[config.mk]
export PLATFORM = ihp-sg13g2
export DESIGN_NAME = dmem_arbiter_flat
export DESIGN_NICKNAME = d
export VERILOG_FILES = /design/src/rtl/dmem_arbiter_pkg.sv /design/src/rtl/dmem_arbiter_if.sv /design/src/rtl/dmem_arbiter_starve_ctr.sv /design/src/rtl/dmem_arbiter.sv /design/src/flat_wrapper.sv
export SDC_FILE = /design/constraint.sdc
export NUM_CORES = 1
export LEC_CHECK = 0
export ABC_CLOCK_PERIOD_IN_PS = 4000
export BUFFER_PORTS_ARGS = -buffer_cell sg13g2_buf_2
export CAP_MARGIN = 40
export CORE_ASPECT_RATIO = 1.75
export CORE_UTILIZATION = 52
export CTS_BUF_LIST = sg13g2_buf_4
export CTS_CLUSTER_DIAMETER = 50
export DETAILED_ROUTE_END_ITERATION = 6
export GPL_TIMING_DRIVEN = 0
export PLACE_DENSITY_LB_ADDON = 0.05
export SYNTH_ARGS = -nofsm -noshare
export SYNTH_HDL_FRONTEND = slang
export SYNTH_HIERARCHICAL = 1
export SYNTH_SLANG_ARGS = --single-unit
[constraint.sdc]
create_clock -name clock -period 4 [get_ports clock]
set_input_delay 0.2 -clock clock [delete_from_list [all_inputs] [get_ports clock]]
set_output_delay 0.2 -clock clock [all_outputs]
set_load 0.05 [all_outputs]
[src/rtl/dmem_arbiter_pkg.sv]
// Shared types and constants for the data-memory arbiter (core MEM stage vs debug port).
package dmem_arb_pkg;

  localparam int DATA_W     = 32;
  localparam int BE_W       = 4;
  localparam int MAX_AW     = 32;
  localparam int STARVE_W   = 4;
  localparam int LOCK_CNT_W = 8;

  localparam logic OWN_CORE = 1'b0;
  localparam logic OWN_DBG  = 1'b1;

  typedef enum logic {
    S_NORM = 1'b0,
    S_LOCK = 1'b1
  } arb_state_t;

  // Address is carried at the widest supported width and narrowed at the memory port.
  typedef struct packed {
    logic              we;
    logic [BE_W-1:0]   be;
    logic [MAX_AW-1:0] addr;
    logic [DATA_W-1:0] wdata;
  } mem_req_t;

endpackage

[src/rtl/dmem_arbiter_if.sv]
// Core, debug and memory-side signals of the data-memory arbiter, bundled for port hookup.
interface dmem_arbiter_if #(
  parameter int AW = 10
);
  logic          core_req;
  logic          core_we;
  logic [3:0]    core_be;
  logic [AW-1:0] core_addr;
  logic [31:0]   core_wdata;
  logic          core_gnt;
  logic          core_rvalid;
  logic [31:0]   core_rdata;
  logic          core_stall;

  logic          dbg_req;
  logic          dbg_we;
  logic [3:0]    dbg_be;
  logic [AW-1:0] dbg_addr;
  logic [31:0]   dbg_wdata;
  logic          dbg_lock;
  logic          dbg_gnt;
  logic          dbg_rvalid;
  logic [31:0]   dbg_rdata;

  logic          mem_en;
  logic          mem_we;
  logic [3:0]    mem_be;
  logic [AW-1:0] mem_addr;
  logic [31:0]   mem_wdata;
  logic [31:0]   mem_rdata;

  // Environment side: requesters and the memory itself.
  modport master (
    output core_req, core_we, core_be, core_addr, core_wdata,
    input  core_gnt, core_rvalid, core_rdata, core_stall,
    output dbg_req, dbg_we, dbg_be, dbg_addr, dbg_wdata, dbg_lock,
    input  dbg_gnt, dbg_rvalid, dbg_rdata,
    input  mem_en, mem_we, mem_be, mem_addr, mem_wdata,
    output mem_rdata
  );

  modport slave (
    input  core_req, core_we, core_be, core_addr, core_wdata,
    output core_gnt, core_rvalid, core_rdata, core_stall,
    input  dbg_req, dbg_we, dbg_be, dbg_addr, dbg_wdata, dbg_lock,
    output dbg_gnt, dbg_rvalid, dbg_rdata,
    output mem_en, mem_we, mem_be, mem_addr, mem_wdata,
    input  mem_rdata
  );

endinterface

[src/rtl/dmem_arbiter_starve_ctr.sv]
// Saturating debug-starvation counter: counts denied debug cycles, clears on grant or idle.
module dmem_arb_starve_ctr
  import dmem_arb_pkg::*;
#(
  parameter int LIMIT = 4
) (
  input  logic                clock,
  input  logic                reset,
  input  logic                inc,
  input  logic                clr,
  output logic [STARVE_W-1:0] cnt
);

  always_ff @(posedge clock) begin
    if (!reset) begin
      cnt <= '0;
    end else if (clr) begin
      cnt <= '0;
    end else if (inc && (cnt != STARVE_W'(LIMIT))) begin
      cnt <= cnt + STARVE_W'(1);
    end
  end

endmodule

[src/rtl/dmem_arbiter.sv]
// Single-port data-memory arbiter: core priority, starvation escape and lockable debug RMW.
// Optional performance counters are built when DMEM_ARB_PERF_EN is defined.
module dmem_arbiter
  import dmem_arb_pkg::*;
#(
  parameter int AW           = 10,
  parameter int STARVE_LIMIT = 4,
  parameter int LOCK_MAX     = 16
) (
  input  logic         clock,
  input  logic         reset,
  dmem_arbiter_if.slave bus
`ifdef DMEM_ARB_PERF_EN
  ,
  output logic [31:0]  perf_core_stall_cnt,
  output logic [31:0]  perf_dbg_grant_cnt,
  output logic [15:0]  perf_forced_release_cnt
`endif
);

  arb_state_t            state_p0, state_nxt;
  logic [LOCK_CNT_W-1:0] lock_cnt_p0;
  logic [STARVE_W-1:0]   starve_cnt;
  logic                  starved, lock_expired;
  logic                  core_gnt, dbg_gnt;
  logic                  rd_pend_p0, rd_owner_p0;
  logic [DATA_W-1:0]     core_rdata_p0, dbg_rdata_p0;
  logic                  core_rvalid, dbg_rvalid;
  mem_req_t              core_r, dbg_r, sel_r;

  assign starved      = (starve_cnt == STARVE_W'(STARVE_LIMIT));
  assign lock_expired = (lock_cnt_p0 == LOCK_CNT_W'(LOCK_MAX - 1));

  dmem_arb_starve_ctr #(.LIMIT(STARVE_LIMIT)) u_starve (
    .clock (clock),
    .reset (reset),
    .inc   (bus.dbg_req & ~dbg_gnt),
    .clr   (dbg_gnt | ~bus.dbg_req),
    .cnt   (starve_cnt)
  );

  always_ff @(posedge clock) begin
    if (!reset) begin
      state_p0    <= S_NORM;
      lock_cnt_p0 <= '0;
    end else begin
      state_p0    <= state_nxt;
      lock_cnt_p0 <= (state_p0 == S_LOCK) ? lock_cnt_p0 + LOCK_CNT_W'(1) : '0;
    end
  end

  always_comb begin
    state_nxt = state_p0;
    case (state_p0)
      S_NORM: if (dbg_gnt && bus.dbg_lock) state_nxt = S_LOCK;
      S_LOCK: if (lock_expired || (dbg_gnt && !bus.dbg_lock) ||
                  (!bus.dbg_req && !bus.dbg_lock)) state_nxt = S_NORM;
      default: state_nxt = S_NORM;
    endcase
  end

  // In the forced-release cycle the core overrides a still-requesting debug port.
  always_comb begin
    core_gnt = 1'b0;
    dbg_gnt  = 1'b0;
    if (reset) begin
      case (state_p0)
        S_NORM: begin
          if (bus.dbg_req && starved) dbg_gnt  = 1'b1;
          else if (bus.core_req)      core_gnt = 1'b1;
          else if (bus.dbg_req)       dbg_gnt  = 1'b1;
        end
        S_LOCK: begin
          if (lock_expired) begin
            if (bus.core_req)      core_gnt = 1'b1;
            else if (bus.dbg_req)  dbg_gnt  = 1'b1;
          end else begin
            if (bus.dbg_req)       dbg_gnt  = 1'b1;
            else if (bus.core_req) core_gnt = 1'b1;
          end
        end
        default: ;
      endcase
    end
  end

  assign core_r = '{we: bus.core_we, be: bus.core_be,
                    addr: MAX_AW'(bus.core_addr), wdata: bus.core_wdata};
  assign dbg_r  = '{we: bus.dbg_we, be: bus.dbg_be,
                    addr: MAX_AW'(bus.dbg_addr), wdata: bus.dbg_wdata};
  assign sel_r  = dbg_gnt ? dbg_r : core_r;

  assign bus.core_gnt   = core_gnt;
  assign bus.dbg_gnt    = dbg_gnt;
  assign bus.core_stall = reset & bus.core_req & ~core_gnt;
  assign bus.mem_en     = core_gnt | dbg_gnt;
  assign bus.mem_we     = (core_gnt | dbg_gnt) & sel_r.we;
  assign bus.mem_be     = sel_r.be;
  assign bus.mem_addr   = AW'(sel_r.addr);
  assign bus.mem_wdata  = sel_r.wdata;

  // Read return stage: one cycle behind the grant, matching the memory's registered output.
  always_ff @(posedge clock) begin
    if (!reset) begin
      rd_pend_p0    <= 1'b0;
      rd_owner_p0   <= OWN_CORE;
      core_rdata_p0 <= '0;
      dbg_rdata_p0  <= '0;
    end else begin
      rd_pend_p0  <= (core_gnt & ~bus.core_we) | (dbg_gnt & ~bus.dbg_we);
      rd_owner_p0 <= dbg_gnt ? OWN_DBG : OWN_CORE;
      if (core_rvalid) core_rdata_p0 <= bus.mem_rdata;
      if (dbg_rvalid)  dbg_rdata_p0  <= bus.mem_rdata;
    end
  end

  assign core_rvalid     = reset & rd_pend_p0 & (rd_owner_p0 == OWN_CORE);
  assign dbg_rvalid      = reset & rd_pend_p0 & (rd_owner_p0 == OWN_DBG);
  assign bus.core_rvalid = core_rvalid;
  assign bus.dbg_rvalid  = dbg_rvalid;
  assign bus.core_rdata  = core_rvalid ? bus.mem_rdata : core_rdata_p0;
  assign bus.dbg_rdata   = dbg_rvalid  ? bus.mem_rdata : dbg_rdata_p0;

`ifdef DMEM_ARB_PERF_EN
  always_ff @(posedge clock) begin
    if (!reset) begin
      perf_core_stall_cnt     <= '0;
      perf_dbg_grant_cnt      <= '0;
      perf_forced_release_cnt <= '0;
    end else begin
      if (bus.core_req && !core_gnt) perf_core_stall_cnt <= perf_core_stall_cnt + 32'd1;
      if (dbg_gnt)                   perf_dbg_grant_cnt  <= perf_dbg_grant_cnt + 32'd1;
      if ((state_p0 == S_LOCK) && lock_expired)
        perf_forced_release_cnt <= perf_forced_release_cnt + 16'd1;
    end
  end
`endif

endmodule

[src/flat_wrapper.sv]
// flat-port wrapper written by rule: the top's interface ports become plain ports
module dmem_arbiter_flat import dmem_arb_pkg::*;
#(
  parameter int AW           = 10,
  parameter int STARVE_LIMIT = 4,
  parameter int LOCK_MAX     = 16
)
  (clock, reset, bus_core_req, bus_core_we, bus_core_be, bus_core_addr, bus_core_wdata, bus_core_gnt, bus_core_rvalid, bus_core_rdata, bus_core_stall, bus_dbg_req, bus_dbg_we, bus_dbg_be, bus_dbg_addr, bus_dbg_wdata, bus_dbg_lock, bus_dbg_gnt, bus_dbg_rvalid, bus_dbg_rdata, bus_mem_en, bus_mem_we, bus_mem_be, bus_mem_addr, bus_mem_wdata, bus_mem_rdata);
  dmem_arbiter_if #(.AW(AW)) bus_i ();
  input  logic clock;
  input  logic reset;
  input wire logic [$bits(bus_i.core_req)-1:0] bus_core_req;
  input wire logic [$bits(bus_i.core_we)-1:0] bus_core_we;
  input wire logic [$bits(bus_i.core_be)-1:0] bus_core_be;
  input wire logic [$bits(bus_i.core_addr)-1:0] bus_core_addr;
  input wire logic [$bits(bus_i.core_wdata)-1:0] bus_core_wdata;
  output wire logic [$bits(bus_i.core_gnt)-1:0] bus_core_gnt;
  output wire logic [$bits(bus_i.core_rvalid)-1:0] bus_core_rvalid;
  output wire logic [$bits(bus_i.core_rdata)-1:0] bus_core_rdata;
  output wire logic [$bits(bus_i.core_stall)-1:0] bus_core_stall;
  input wire logic [$bits(bus_i.dbg_req)-1:0] bus_dbg_req;
  input wire logic [$bits(bus_i.dbg_we)-1:0] bus_dbg_we;
  input wire logic [$bits(bus_i.dbg_be)-1:0] bus_dbg_be;
  input wire logic [$bits(bus_i.dbg_addr)-1:0] bus_dbg_addr;
  input wire logic [$bits(bus_i.dbg_wdata)-1:0] bus_dbg_wdata;
  input wire logic [$bits(bus_i.dbg_lock)-1:0] bus_dbg_lock;
  output wire logic [$bits(bus_i.dbg_gnt)-1:0] bus_dbg_gnt;
  output wire logic [$bits(bus_i.dbg_rvalid)-1:0] bus_dbg_rvalid;
  output wire logic [$bits(bus_i.dbg_rdata)-1:0] bus_dbg_rdata;
  output wire logic [$bits(bus_i.mem_en)-1:0] bus_mem_en;
  output wire logic [$bits(bus_i.mem_we)-1:0] bus_mem_we;
  output wire logic [$bits(bus_i.mem_be)-1:0] bus_mem_be;
  output wire logic [$bits(bus_i.mem_addr)-1:0] bus_mem_addr;
  output wire logic [$bits(bus_i.mem_wdata)-1:0] bus_mem_wdata;
  input wire logic [$bits(bus_i.mem_rdata)-1:0] bus_mem_rdata;
  assign bus_i.core_req = bus_core_req;
  assign bus_i.core_we = bus_core_we;
  assign bus_i.core_be = bus_core_be;
  assign bus_i.core_addr = bus_core_addr;
  assign bus_i.core_wdata = bus_core_wdata;
  assign bus_core_gnt = bus_i.core_gnt;
  assign bus_core_rvalid = bus_i.core_rvalid;
  assign bus_core_rdata = bus_i.core_rdata;
  assign bus_core_stall = bus_i.core_stall;
  assign bus_i.dbg_req = bus_dbg_req;
  assign bus_i.dbg_we = bus_dbg_we;
  assign bus_i.dbg_be = bus_dbg_be;
  assign bus_i.dbg_addr = bus_dbg_addr;
  assign bus_i.dbg_wdata = bus_dbg_wdata;
  assign bus_i.dbg_lock = bus_dbg_lock;
  assign bus_dbg_gnt = bus_i.dbg_gnt;
  assign bus_dbg_rvalid = bus_i.dbg_rvalid;
  assign bus_dbg_rdata = bus_i.dbg_rdata;
  assign bus_mem_en = bus_i.mem_en;
  assign bus_mem_we = bus_i.mem_we;
  assign bus_mem_be = bus_i.mem_be;
  assign bus_mem_addr = bus_i.mem_addr;
  assign bus_mem_wdata = bus_i.mem_wdata;
  assign bus_i.mem_rdata = bus_mem_rdata;
  dmem_arbiter #(.AW(AW), .STARVE_LIMIT(STARVE_LIMIT), .LOCK_MAX(LOCK_MAX)) u_core (.clock(clock), .reset(reset), .bus(bus_i));
endmodule
## After elaboration in Yosys (flattened, before gate mapping)

Index checks and enable logic that the tools add are counted.

| operators by class | value |
|---|---|
| add/subtract/negate cells | 2 |
| multipliers | 0 |
| divide/modulo/power cells | 0 |
| $lt $le $gt $ge | 0 |
| eq/ne operators | 3 |
| shift-type cells | 0 |
| multiplexer cells | 19 |
| bitwise gates (word level) | 20 |
| reductions and logical operators | 11 |

Operators with widths:

| operator | count |
|---|---|
| $mux W69 | 1 |
| $mux W32 | 2 |
| $mux W1 | 13 |
| $and A1 B1 Y1 | 9 |
| $add A8 B1 Y8 const B | 1 |
| $eq A8 B4 Y1 const B | 1 |
| $not A1 Y1 | 8 |
| $pmux W1 S2 | 3 |
| $logic_and A1 B1 Y1 | 5 |
| $add A4 B1 Y4 const B | 1 |
| $eq A4 B3 Y1 const B | 1 |
| $ne A4 B3 Y1 const B | 1 |
| $or A1 B1 Y1 | 3 |
| $logic_not A1 Y1 | 2 |
| $logic_or A1 B1 Y1 | 2 |
| $reduce_and A2 Y1 | 1 |
| $reduce_or A2 Y1 | 1 |

| word-level totals | value |
|---|---|
| flip-flop bits (word level) | 79 |
| latch bits | 0 |
| bits in writable memories | 0 |
| memory bits (read-only) | 0 |
| bits of input ports | 131 |
| output and inout port bits | 117 |
| logic and storage cells | 62 |
| memories | 0 |

## Depth between registers and ports, before layout

Gate-level depths: netlist of run 1.

| logic depth | value |
|---|---|
| word-level depth | 10 |
| gate-level depth with buffers | 10 |
| mapped depth without buffers | 7 |

## Cells and area by module

The synthesis of run 1 kept the hierarchy.

Modules (own cells, without submodules):

| module | times used | cells an instance | area each (µm²) |
|---|---|---|---|
| dmem_arbiter | 1 | 332 | 7237.6 |
| dmem_arb_starve_ctr | 1 | 19 | 341.1 |

## Worst setup path after synthesis of run 1

No wires, ideal clock.

| timing | value |
|---|---|
| path kind | reg2reg |
| from | register u_core.lock_cnt_p0[1] |
| to | register u_core.u_starve.cnt[3] |
| arrival time | 1278 ps |
| required time | 3878 ps |
| path slack | 2601 ps |
| cell stages (with the launch flop) | 11 |
| buffers on the path | 3 |
| period minus slack after synthesis | 1399 ps |
| cells stage by stage | dfrbpq_1 > and4_1 > buf_8 > a21oi_2 > o21ai_1 > buf_8 > buf_16 > and2_1 > nand4_1 > xor2_1 > nor2_1 |

| between the ends | value |
|---|---|
| cells in the longest elaborated chain, start to end | 7 |
| elaborated cells on any way between the ends | 9 |
| classes of those cells | eq/ne (1); mux (3); bitwise (3); reduce/logical (2) |

Ends and longest elaborated chain:

| element | line | RTL |
|---|---|---|
| start: declaration | dmem_arbiter.sv:22 | `logic [LOCK_CNT_W-1:0] lock_cnt_p0;` |
| start signal: assignment | dmem_arbiter.sv:48 | `lock_cnt_p0 <= (state_p0 == S_LOCK) ? lock_cnt_p0 + LOCK_CNT_W'(1) : '0;` |
| $eq A8 B4 Y1 * | dmem_arbiter.sv:32 | `assign lock_expired = (lock_cnt_p0 == LOCK_CNT_W'(LOCK_MAX - 1));` |
| $mux W1 * | dmem_arbiter.sv:74 | `if (lock_expired) begin` |
| $pmux W1 S2 * | dmem_arbiter.sv:67 | `case (state_p0)` |
| $mux W1 * | dmem_arbiter.sv:66 | `if (reset) begin` |
| $not A1 Y1 | dmem_arbiter.sv:37 | `.inc (bus.dbg_req & ~dbg_gnt),` |
| $and A1 B1 Y1 | dmem_arbiter.sv:37 |  |
| $logic_and A1 B1 Y1 | dmem_arbiter_starve_ctr.sv:19 | `end else if (inc && (cnt != STARVE_W'(LIMIT))) begin` |
| end signal: assignment | dmem_arbiter_starve_ctr.sv:20 | `cnt <= cnt + STARVE_W'(1);` |
| end: declaration | dmem_arbiter_starve_ctr.sv:11 | `output logic [STARVE_W-1:0] cnt` |

Every way passes the cells marked *; elsewhere a longest branch is shown, timed or not.
A chain may end at the register's enable or synchronous reset.

## Worst setup path after layout of run 1

| timing | value |
|---|---|
| from | register u_core.lock_cnt_p0[1] |
| to | output port bus_mem_wdata[9] |

| between the ends | value |
|---|---|
| cells in the longest elaborated chain, start to end | 5 |

Ends and longest elaborated chain:

| element | line | RTL |
|---|---|---|
| $eq A8 B4 Y1 | dmem_arbiter.sv:32 |  |
| $mux W1 | dmem_arbiter.sv:74 |  |
| $pmux W1 S2 | dmem_arbiter.sv:67 |  |
| $mux W1 | dmem_arbiter.sv:66 |  |
| $mux W69 | dmem_arbiter.sv:91 | `assign sel_r = dbg_gnt ? dbg_r : core_r;` |
| end: declaration | flat_wrapper.sv:34 | `output wire logic [$bits(bus_i.mem_wdata)-1:0] bus_mem_wdata;` |

No other way between the ends.

==> results of run 1 <==
cells in the mapped netlist (4+ instances only):
library cell	instances	area, sq um
sg13g2_xnor2_1	4	58.1
sg13g2_nand2b_1	4	36.3
sg13g2_and2_1	69	626
sg13g2_xor2_1	6	87.1
sg13g2_buf_16	5	227
sg13g2_buf_2	6	54.4
sg13g2_nand2_1	8	58.1
sg13g2_buf_1	8	58.1
sg13g2_nor2_1	15	109
sg13g2_o21ai_1	6	54.4
sg13g2_mux2_1	108	1960
sg13g2_dfrbpq_1	79	3870
sg13g2_nand3_1	4	36.3
sg13g2_inv_1	8	43.5
sg13g2_nand4_1	4	43.5
routing by layer:
layer | up-vias | GRT usage | routed length, microns
Metal1 | 1891 | - | -
Metal2 | 1521 | 0.283 | 10500
Metal3 | 49 | 0.170 | 8640
Metal4 | 0 | 0.000187 | 325
Metal5 | - | 0 | 0
worst max-delay path, delay by kind of cell (launching register included):
kind / cells / cell delay, ps
simple gates: 1 / 200
mux: 1 / 220
flops: 1 / 220
compound gates: 2 / 230
buf+inv: 5 / 670
flip-flops by register name (all words and copies together) (netlist names):
name and count:
u_core/rd_pend_p0 1, u_core/u_starve/cnt 4, u_core/rd_owner_p0 1, u_core/state_p0 1, u_core/dbg_rdata_p0 32, u_core/core_rdata_p0 32, u_core/lock_cnt_p0 8
cell type report:
type	count	share of cell area
tie cells	79	0.0533
clock inverters	1	0.000506
flip-flops and latches	79	0.360
multi-input cells	240	0.301
repair buffers	265	0.220
plain buffers	22	0.0381
clock buffers	17	0.0229
inverters	8	0.00405
layout by cell type, fill, tap and decap left out, types with 8 or more instances in the layout:
master and n:
sg13g2_dfrbpq_1 79, sg13g2_inv_1 9, sg13g2_nand2_1 8, sg13g2_buf_1 26, sg13g2_and2_1 69, sg13g2_tiehi 79, sg13g2_buf_4 17, sg13g2_mux2_1 108
sg13g2_buf_2 253, sg13g2_nor2_1 15
power breakdown:
group	switching, W	internal (W)	total [W]
Clock	0.000165	0.000155	0.000320
Sequential	0.00000307	0.00108	0.00109
Combinational	0.000170	0.000115	0.000285
cell families after synthesis:
| family | count (synthesis) | synth area share |
|---|---|---|
| compound gates | 9 | 0.0120 |
| mux | 110 | 0.264 |
| simple gates | 111 | 0.133 |
| buf+inv | 30 | 0.0599 |
| other cells | 2 | 0.00192 |
| xor+xnor | 10 | 0.0192 |
| flops | 79 | 0.511 |
path summary, 6_finish.rpt:
kind                                    startpoint                             endpoint
setup / recovery  u_core/lock_cnt_p0[1]$_SDFF_PN0_                     bus_mem_wdata[9]
hold / removal                        bus_dbg_lock           u_core/state_p0$_SDFF_PN0_
setup reg to reg  u_core/lock_cnt_p0[1]$_SDFF_PN0_  u_core/u_starve/cnt[3]$_SDFFE_PP0P_
hold reg to reg   u_core/lock_cnt_p0[0]$_SDFF_PN0_     u_core/lock_cnt_p0[0]$_SDFF_PN0_
through the flow:
stage	utilization	hold slack (ps)	std cells	cell area (sq um)	power, W
floorplan	-	281	428	8140	0.00128
global placement	0.738	293	675	10400	0.00137
detailed placement	0.747	321	693	10500	0.00138
CTS	0.765	45.6	711	10800	0.00170
global route	0.765	30.1	711	10800	0.00175
finish	0.765	68.6	711	10800	0.00169
==> results.md, run 1 <==
* Cts bufs inserted at 17
* TritonCTS clock tree: built
* Estimated wirelength of the detail-placed design at between 15000 and 20000 microns
* Setup repair after global routing missed its margin: false
* CP Max Fanout at 8
* Hold/Removal Path Class: in -> reg
* Clock skew at around 5.5 ps
* Height of the die at just under 200 microns
* Pre-CTS worst setup slack at approximately 2300 ps
* Tap cells at 0
* Number of nets with antenna violations after routing at 0
* MaxCap Viol Count at 0
* Sequential-to-total area share from yosys stat at 0.511
* Outcome: complete, but fails checks
* Reg2reg path depth at 11
* Avg Inst Size Synth at approximately 22 sq um
* Number of resized instances in the post-cts repair step at 0
* Distinct cell type count of the synthesized netlist at 27
* Multi-input logic area at ~3200 sq um
* Max_slew headroom at 0.892
* Number of endpoints failing setup at the final stage at 0
* Slew at the pin closest to its max-slew limit at about 270 ps
* Hold violation total from the final report at 0
* Endpoint kind of the worst setup timing path: primary output
* Leakage power total at between 200 and 300 nW
* Setup slack after layout at approximately 2000 ps
* Cell with the largest stage delay on the worst path: sg13g2_dfrbpq_1
* R2R Setup Slk at roughly 2200 ps
* Count of warnings emitted by yosys at 5
* Die width at approximately 130 microns
* Number of sinks handled by clock tree synthesis at roughly 80
* Fin crit period at 2030 ps
* Synthesized flop and latch total at 79
* Fraction of layout cells with a size suffix above 1 at 0.398
* Via count of the first global-routing pass at about 3800
* Area added between synthesis and finish at 42.0%
* Effective utilization at floorplan at 0.539
* Core region area at between 10000 and 15000 sq um
* First-pass GRT wire length at between 20000 and 30000 microns
* Top Ports at 248
* Area enclosed by the die boundary at ~25000 sq um
* Cell row count at between 40 and 50
* Number of DRC violations after detailed-routing iteration 0 at between 150 and 200
* Post-synthesis cell count at between 300 and 400
* Ordered cell list for the critical path: and4_1 > buf_8 > a21oi_2 > o21ai_1 > buf_8 > buf_16 > buf_1 > mux2_1 > buf_2
* TritonRoute pass-1 iters at 4
* Antenna violations before repair at 0
* Post-DR vias/cell at between 4 and 5
* Clock transition at the register clock pins on the worst setup and hold paths after CTS at about 40 ps
* Buffer cell driving the clock tree root: sg13g2_buf_4
* Filler cell count in the final layout at 620
* FF+latch area at ~3900 sq um
* Overflow left after global routing at 0
* Startpoint type of the worst setup path: register
* Routed Wire Length at around 20000 microns
* Final Slew Violations at 0
* Arrival time of data at the critical path endpoint at 1830 ps
* Layout Nets at between 800 and 900
* Clock buffer depth at 2
* Final TNS setup at 0 ps
* # hold bufs at CTS at 0
* Power per cell area at around 160 nW/um^2
* Maximum number of pins on one net before global-route repair at 17
* Post-synthesis instance area at ~7600 sq um
* Gpl congestion at approximately 0.69
* Antenna diodes at 0
* Vias post-DR at 3461
* Clock latency on the worst-skew pair at roughly 280 ps
* Count of input and output buffers at between 200 and 250
* Number of remaining DRC errors at 0
* Maximum ir drop on the vdd rail at roughly 0.0027 V
* Number of max-fanout violations in the final report at 1
* Delay of the slowest cell on the worst path at ~220 ps
* Failing checks: fanout limit
* Critical path required time at roughly 3800 ps
* Combined global-route utilization of all metal layers at 0.110
* Worst path most repeated cell: sg13g2_buf_8
* Type of the worst setup path: reg -> out
* Post-CTS Setup Bufs at 0
* WHS Path Cells at 3
* Portion of the clock cycle consumed by the worst path in the final layout at 0.507
* Most instantiated flip-flop cell in the synthesis netlist: sg13g2_dfrbpq_1
* Wirelength per Cell at 27.4 microns
* H-tree depth reported by CTS at 4
* Highest clock rate at slightly below 500 MHz
(Power assumes the default switching activity.)
==> run 2, diff against run 1 <==
ABC_CLOCK_PERIOD_IN_PS = 1700   (was 4000)
CORE_UTILIZATION = 43   (was 52)
clock period = 1.7 ns   (was 4 ns; I/O delays follow)
==> run 2 against run 1 <==
The run still ends with fanout limit unresolved. Power rose by 140%. Worst setup slack worse by 1900 ps. Register-to-register slack lost 2100 ps. Via count grew 0.66%. Clock power rose by 140%. Utilization is 11 points lower. Routed wire length increased by 4.0%. Flip-flop and latch count stayed put. Global-route usage shrank 1.4 points. Hold slack worse by 33 ps. Count of clock-buffer cells in the layout is the same.
==> results.md, run 2 (synthesis results as in run 1) <==
* Final Slew Violations at 0 (unchanged)
* Clock latency on the worst-skew pair at 280 ps (about the same)
* Metal3 wire length at 8890 microns (+2.9%)
* Filler cell count in the final layout at 865 (+40%)
* Number of remaining DRC errors at 0 (unchanged)
* Wirelength per Cell at 28.0 microns (+1.9%)
* Core Util, Final at 0.657 (-0.108)
* Number of max-fanout violations in the final report at 1 (unchanged)
* Leakage power total at 460 nW (+63%)
* Type of the worst setup path: reg -> out
* Maximum number of pins on one net before global-route repair at 17 (unchanged)
* Area added between synthesis and finish at 50.5%
* Estimated wirelength of the detail-placed design at 17000 microns (+0.65%)
* CP Max Fanout at 8 (unchanged)
* Post-route Metal2 wirelength at 11200 microns (+6.5%)
* Area enclosed by the die boundary at 28500 sq um (+16%)
* Highest Signal Layer: Metal4
* Delay of the slowest cell on the worst path at 190 ps (-30 ps)
* First-pass GRT wire length at 29600 microns (+2.6%)
* Crit path max-delay family: buffers and inverters
* Number of endpoints failing setup at the final stage at 0 (unchanged)
* Outcome: complete, but fails checks
* Number of DRC violations after detailed-routing iteration 0 at 151 (-5.0%)
* Maximum ir drop on the vdd rail at 0.00266 V (-0.52%)
* Via count of the first global-routing pass at 3838 (+0.97%)
* Final TNS setup at 0 ps (unchanged)
* Max_slew headroom at 0.885 (-0.00692)
* Amount of wire on Metal4 after detailed routing at 167 microns (-49%)
* Count of input and output buffers at 247 (unchanged)
* Total power consumption of the routed design at 0.00406 W (+140%)
* Count of buffer and inverter cells on the critical path at 5 (unchanged)
* Post-DR vias/cell at 4.80 (-1.4%)
* Slew at the pin closest to its max-slew limit at 288 ps (+17.3 ps)
* Tap cells at 0 (unchanged)
* Total placed instance area at 10500 sq um (unchanged)
* Overflow left after global routing at 0 (unchanged)
* Buffer cell driving the clock tree root: sg13g2_buf_4
* Cell row count at 46 (+12%)
* Arrival time of data at the critical path endpoint at 1540 ps (-290 ps)
* Multi-input logic area at 3240 sq um (unchanged)
* Layout Nets at 858 (+1.8%)
* H-tree depth reported by CTS at 4 (unchanged)
* Fin crit period at 1620 ps
* Startpoint type of the worst setup path: register
* Cts bufs inserted at 17 (unchanged)
* Hold violation total from the final report at 0 (unchanged)
* Clock skew at 4.72 ps (-0.831 ps)
* Setup repair after global routing missed its margin: true
* Number of sinks handled by clock tree synthesis at 79 (unchanged)
* TritonCTS clock tree: built
* Die width at 135 microns (+7.2%)
* Power per cell area at 356 nW/um^2 (+130%)
* Antenna diodes at 0 (unchanged)
* Critical path required time at 1620 ps (-2180 ps)
* Combined global-route utilization of all metal layers at 0.0968 (-0.0135)
* Cell with the largest stage delay on the worst path: sg13g2_dfrbpq_2
* Effective utilization at floorplan at 0.437 (-0.102)
* Failing checks: fanout limit
* Top Ports at 248 (unchanged)
* Fraction of layout cells with a size suffix above 1 at 0.404 (+0.00555)
* Vias post-DR at 3484 (+0.66%)
* Highest-count cells in the layout ignoring fill and taps: sg13g2_buf_2, sg13g2_mux2_1, sg13g2_tiehi
* Height of the die at 211 microns (+8.2%)
* Core region area at 17400 sq um (+23%)
* Setup slack after layout at 77.0 ps (-1890 ps)
* Gpl congestion at 0.695 (+0.59%)
* Antenna violations before repair at 0 (unchanged)
* Ordered cell list for the critical path: and4_1 > buf_8 > a21oi_2 > o21ai_1 > buf_8 > buf_16 > buf_16 > mux2_1 > buf_4
* Largest registers: u_core/core_rdata_p0 x32, u_core/dbg_rdata_p0 x32, u_core/lock_cnt_p0 x8
* Endpoint kind of the worst setup timing path: primary output
* Number of nets with antenna violations after routing at 0 (unchanged)
* Clock transition at the register clock pins on the worst setup and hold paths after CTS at 40 ps (about the same)
* Highest clock rate at between 600 and 700 MHz
* Hold/Removal Path Class: in -> reg
* Final cell area excluding filler cells at 11400 sq um (+6.0%)
* Portion of the clock cycle consumed by the worst path in the final layout at 0.955
* MaxCap Viol Count at 0 (unchanged)
* Most common library cell in the layout ignoring fill and taps: sg13g2_buf_2
* TritonRoute pass-1 iters at 5 (+1)
* Routed Wire Length at 20300 microns (+4.0%)
* Clock buffer depth at 2 (unchanged)
* Pre-CTS worst setup slack at -77.6 ps (-2330 ps)
* FF+latch area at 3880 sq um (+0.14%)
[run 2: cell count changes in the layout (fill, tap and decap cells not counted)]
cell,before,now
sg13g2_dfrbpq_1,79,76
sg13g2_buf_1,26,31
sg13g2_dlygate4sd3_1,0,3
sg13g2_buf_8,3,13
sg13g2_buf_2,253,215
sg13g2_dfrbpq_2,0,3
sg13g2_buf_4,17,47
sg13g2_buf_16,5,10
[run 2: worst paths after layout]
path | from | endpoint | slack (ps) | cells past startpoint
min | reset | u_core/u_starve/cnt[1]$_SDFFE_PP0P_ | 40 | 3
min reg2reg | u_core/lock_cnt_p0[7]$_SDFF_PN0_ | u_core/lock_cnt_p0[7]$_SDFF_PN0_ | 350 | 2
max reg2reg | u_core/lock_cnt_p0[1]$_SDFF_PN0_ | u_core/u_starve/cnt[3]$_SDFFE_PP0P_ | 170 | 11
max | u_core/lock_cnt_p0[1]$_SDFF_PN0_ | bus_mem_wdata[12] | 80 | 9
[run 2: timing repair]
item | in CTS | in global routing
resized for setup | 54 | 18
gates cloned | 0 | 0
pin swaps | 3 | 4
setup buffers | 5 | 7
setup endpoints to repair | 41 | 51
hold endpoints to repair | 2 | 0
hold buffers | 3 | 0
[run 2: worst reg2reg max path: cells and delay by family, from the launching register on]
family                 cells  stage delay [ps]
AO/OA/AOI/OAI              2              200
flip-flops                 1              190
buffers and inverters      4              380
AND/OR/NAND/NOR            4              510
XOR/XNOR                   1              120
[run 2: power breakdown]
part	internal (W)	total (W)	switching [W]
clock	0.000365	0.000759	0.000393
combinational	0.000337	0.000747	0.000410
sequential	0.00255	0.00256	0.00000696
[run 2: layout make-up]
cell class                      count  share of cell area
Inverter                            8             0.00382
Tie cell                           79              0.0503
Clock buffer                       17              0.0216
Sequential cell                    79               0.340
Clock inverter                      1            0.000477
Timing Repair Buffer              280               0.264
Multi-Input combinational cell    240               0.284
Buffer                             22              0.0360
[run 2: per-layer routing]
metal	vias to the layer above	global-route usage
Metal1	1924	-
Metal2	1532	0.243
Metal3	28	0.150
Metal4	0	0.00285
Metal5	-	0
[run 2: through the flow]
| stage | hold WS [ps] | std cells |
|---|---|---|
| 2_1_floorplan | 166 | 428 |
| 3_3_place_gp | 238 | 675 |
| 3_5_place_dp | 240 | 693 |
| 4_1_cts | 21.4 | 719 |
| 5_1_grt | 19.0 | 726 |
| 6_report | 35.3 | 726 |
==> run 3, diff against run 2 <==
CTS_BUF_LIST = unset   (was sg13g2_buf_4)
==> run 3 against run 2 <==
Sequential power is essentially flat. First-iteration DRC count grew 2.6%. Highest routed layer unchanged. Combinational power is essentially flat. Largest power group unchanged. Global-route usage is essentially flat. The run still ends with fanout limit unresolved. Largest cell class unchanged. Clock skew grew 4.2 ps. Count of clock-buffer cells in the layout is the same.
==> results.md, run 3 (synthesis results as in run 1) <==
* Switching power share of the total at 0.188 (-0.0111)
* Critical path required time at 1620 ps (about the same)
* Final TNS setup at 0 ps (unchanged)
* Clock latency on the worst-skew pair at 290 ps (about the same)
* Final Slew Violations at 0 (unchanged)
* Fraction of layout cells with a size suffix above 1 at 0.405 (+0.00138)
* CP Max Fanout at 8 (unchanged)
* Core region area at 17400 sq um (unchanged)
* Post-DR vias/cell at 4.88 (+1.6%)
* Number of DRC violations after detailed-routing iteration 0 at 155 (+2.6%)
* Number of sinks handled by clock tree synthesis at 79 (unchanged)
* Endpoint kind of the worst setup timing path: primary output
* Max_slew headroom at 0.879 (-0.00645)
* Highest clock rate at 617 MHz (+0.19%)
* Leakage power total at 447 nW (-2.8%)
* Height of the die at 211 microns (unchanged)
* Count of input and output buffers at 247 (unchanged)
* Clock skew at 8.91 ps (+4.19 ps)
* Clock share of power at 0.375 (+0.188)
* Largest registers: u_core/core_rdata_p0 x32, u_core/dbg_rdata_p0 x32, u_core/lock_cnt_p0 x8
* TritonCTS clock tree: built
* Failing checks: fanout limit
* Area enclosed by the die boundary at 28500 sq um (unchanged)
* H-tree depth reported by CTS at 4 (unchanged)
* Cell row count at 46 (unchanged)
* Die width at 135 microns (unchanged)
* Routed Wire Length at 20300 microns (-0.15%)
* Number of remaining DRC errors at 0 (unchanged)
* Setup repair after global routing missed its margin: true
* Portion of the clock cycle consumed by the worst path in the final layout at 0.953 (-0.00182)
* MaxCap Viol Count at 0 (unchanged)
* Power per cell area at 445 nW/um^2 (+25%)
* Clock transition at the register clock pins on the worst setup and hold paths after CTS at 30 ps (about the same)
* Number of nets with antenna violations after routing at 0 (unchanged)
* Vias post-DR at 3540 (+1.6%)
* Estimated wirelength of the detail-placed design at 17000 microns (unchanged)
* # placed instances at 693 (unchanged)
* Antenna diodes at 0 (unchanged)
* Maximum number of pins on one net before global-route repair at 17 (unchanged)
* Combinational share of power at 0.141 (-0.043)
* Tap cells at 0 (unchanged)
* Final Non-Filler Cells at 726 (unchanged)
* Hold/Removal Path Class: in -> reg
* TritonRoute pass-1 iters at 4 (-1)
* Clock buffer depth at 2 (unchanged)
* Wirelength per Cell at 27.9 microns (-0.15%)
* Maximum ir drop on the vdd rail at 0.00558 V (+110%)
* Startpoint type of the worst setup path: register
* Number of endpoints failing setup at the final stage at 0 (unchanged)
* Effective utilization at floorplan at 0.437 (unchanged)
* Cts bufs inserted at 17 (unchanged)
* Number of max-fanout violations in the final report at 1 (unchanged)
* Net switching power at 0.000998 W (+23%)
* Overflow left after global routing at 0 (unchanged)
* Outcome: complete, but fails checks
* Via count of the first global-routing pass at 3811 (-0.70%)
* Layout Nets at 858 (unchanged)
* Slew at the pin closest to its max-slew limit at 304 ps (+16.2 ps)
* Antenna violations before repair at 0 (unchanged)
* Area added between synthesis and finish at 57.1%
* Most common library cell in the layout ignoring fill and taps: sg13g2_buf_2
* Total power consumption of the routed design at 0.00530 W (+31%)
* Type of the worst setup path: reg -> out
* Internal power at 0.00430 W (+32%)
* Highest-count cells in the layout ignoring fill and taps: sg13g2_buf_2, sg13g2_mux2_1, sg13g2_tiehi
* Buffer cell driving the clock tree root: sg13g2_buf_8
* Share of total power in sequential cells at 0.484 (-0.145)
* Arrival time of data at the critical path endpoint at 1530 ps (about the same)
* Gpl congestion at 0.695 (unchanged)
* First-pass GRT wire length at 29500 microns (-0.42%)
* Combined global-route utilization of all metal layers at 0.0964 (-0.000425)
* Fin crit period at 1620 ps (-3.10 ps)
* Top Ports at 248 (unchanged)
* Hold violation total from the final report at 0 (unchanged)
## run 3: path summary, 6_finish.rpt
path                                    startpoint                                  end  slack, ps  depth (start not counted)
hold reg to reg   u_core/lock_cnt_p0[7]$_SDFF_PN0_     u_core/lock_cnt_p0[7]$_SDFF_PN0_        350                          2
setup reg to reg  u_core/lock_cnt_p0[0]$_SDFF_PN0_  u_core/u_starve/cnt[3]$_SDFFE_PP0P_        180                         11
setup / recovery  u_core/lock_cnt_p0[0]$_SDFF_PN0_                    bus_mem_wdata[12]         80                          9
hold / removal                               reset  u_core/u_starve/cnt[1]$_SDFFE_PP0P_         30                          3
## run 3: timing repair
item / in CTS / in global routing
setup buffers: 2 / 10
setup endpoints to repair: 41 / 47
hold buffers: 3 / 0
resized for setup: 51 / 21
pin swaps: 2 / 3
hold endpoints to repair: 2 / 0
## run 3: critical path, cell delays in order, from the launching register on
cell             delay, ps
sg13g2_dfrbpq_2        190
sg13g2_and4_1          180
sg13g2_buf_8            90
sg13g2_a21oi_2          60
sg13g2_o21ai_1         140
sg13g2_buf_8           140
sg13g2_buf_16           90
sg13g2_buf_16           70
sg13g2_mux2_1          180
sg13g2_buf_8           100
## run 3: final cells by class
class	count	area (sq um)
flip-flops and latches	79	3880
clock inverters	1	5.44
repair buffers	280	3010
plain buffers	22	410
multi-input cells	240	3240
tie cells	79	573
inverters	8	43.5
fillers	822	5450
clock buffers	17	749
## run 3: power by group through the flow
stage          combinational [W]  sequential [W]  clock [W]
2_1_floorplan           0.000416         0.00258          0
3_3_place_gp            0.000649         0.00259          0
3_5_place_dp            0.000667         0.00259          0
4_1_cts                 0.000717         0.00256    0.00203
5_1_grt                 0.000787         0.00257    0.00210
6_report                0.000746         0.00257    0.00199
## run 3: per-stage QoR
stage	instance area [sq um]	hold slack [ps]	util	worst slack (ps)
2_1_floorplan	8140	166	-	301
3_3_place_gp	10400	238	0.598	194
3_5_place_dp	10500	240	0.605	-77.6
4_1_cts	11600	19.0	0.669	2.35
5_1_grt	11900	21.6	0.686	-11.1
6_report	11900	27.5	0.686	80.1
## run 3: layer usage
| metal | GRT usage | vias up | routed length, microns |
|---|---|---|---|
| Metal1 | - | 1925 | - |
| Metal2 | 0.242 | 1580 | 11000 |
| Metal3 | 0.150 | 35 | 8970 |
| Metal4 | 0.00174 | 0 | 265 |
| Metal5 | 0 | - | 0 |
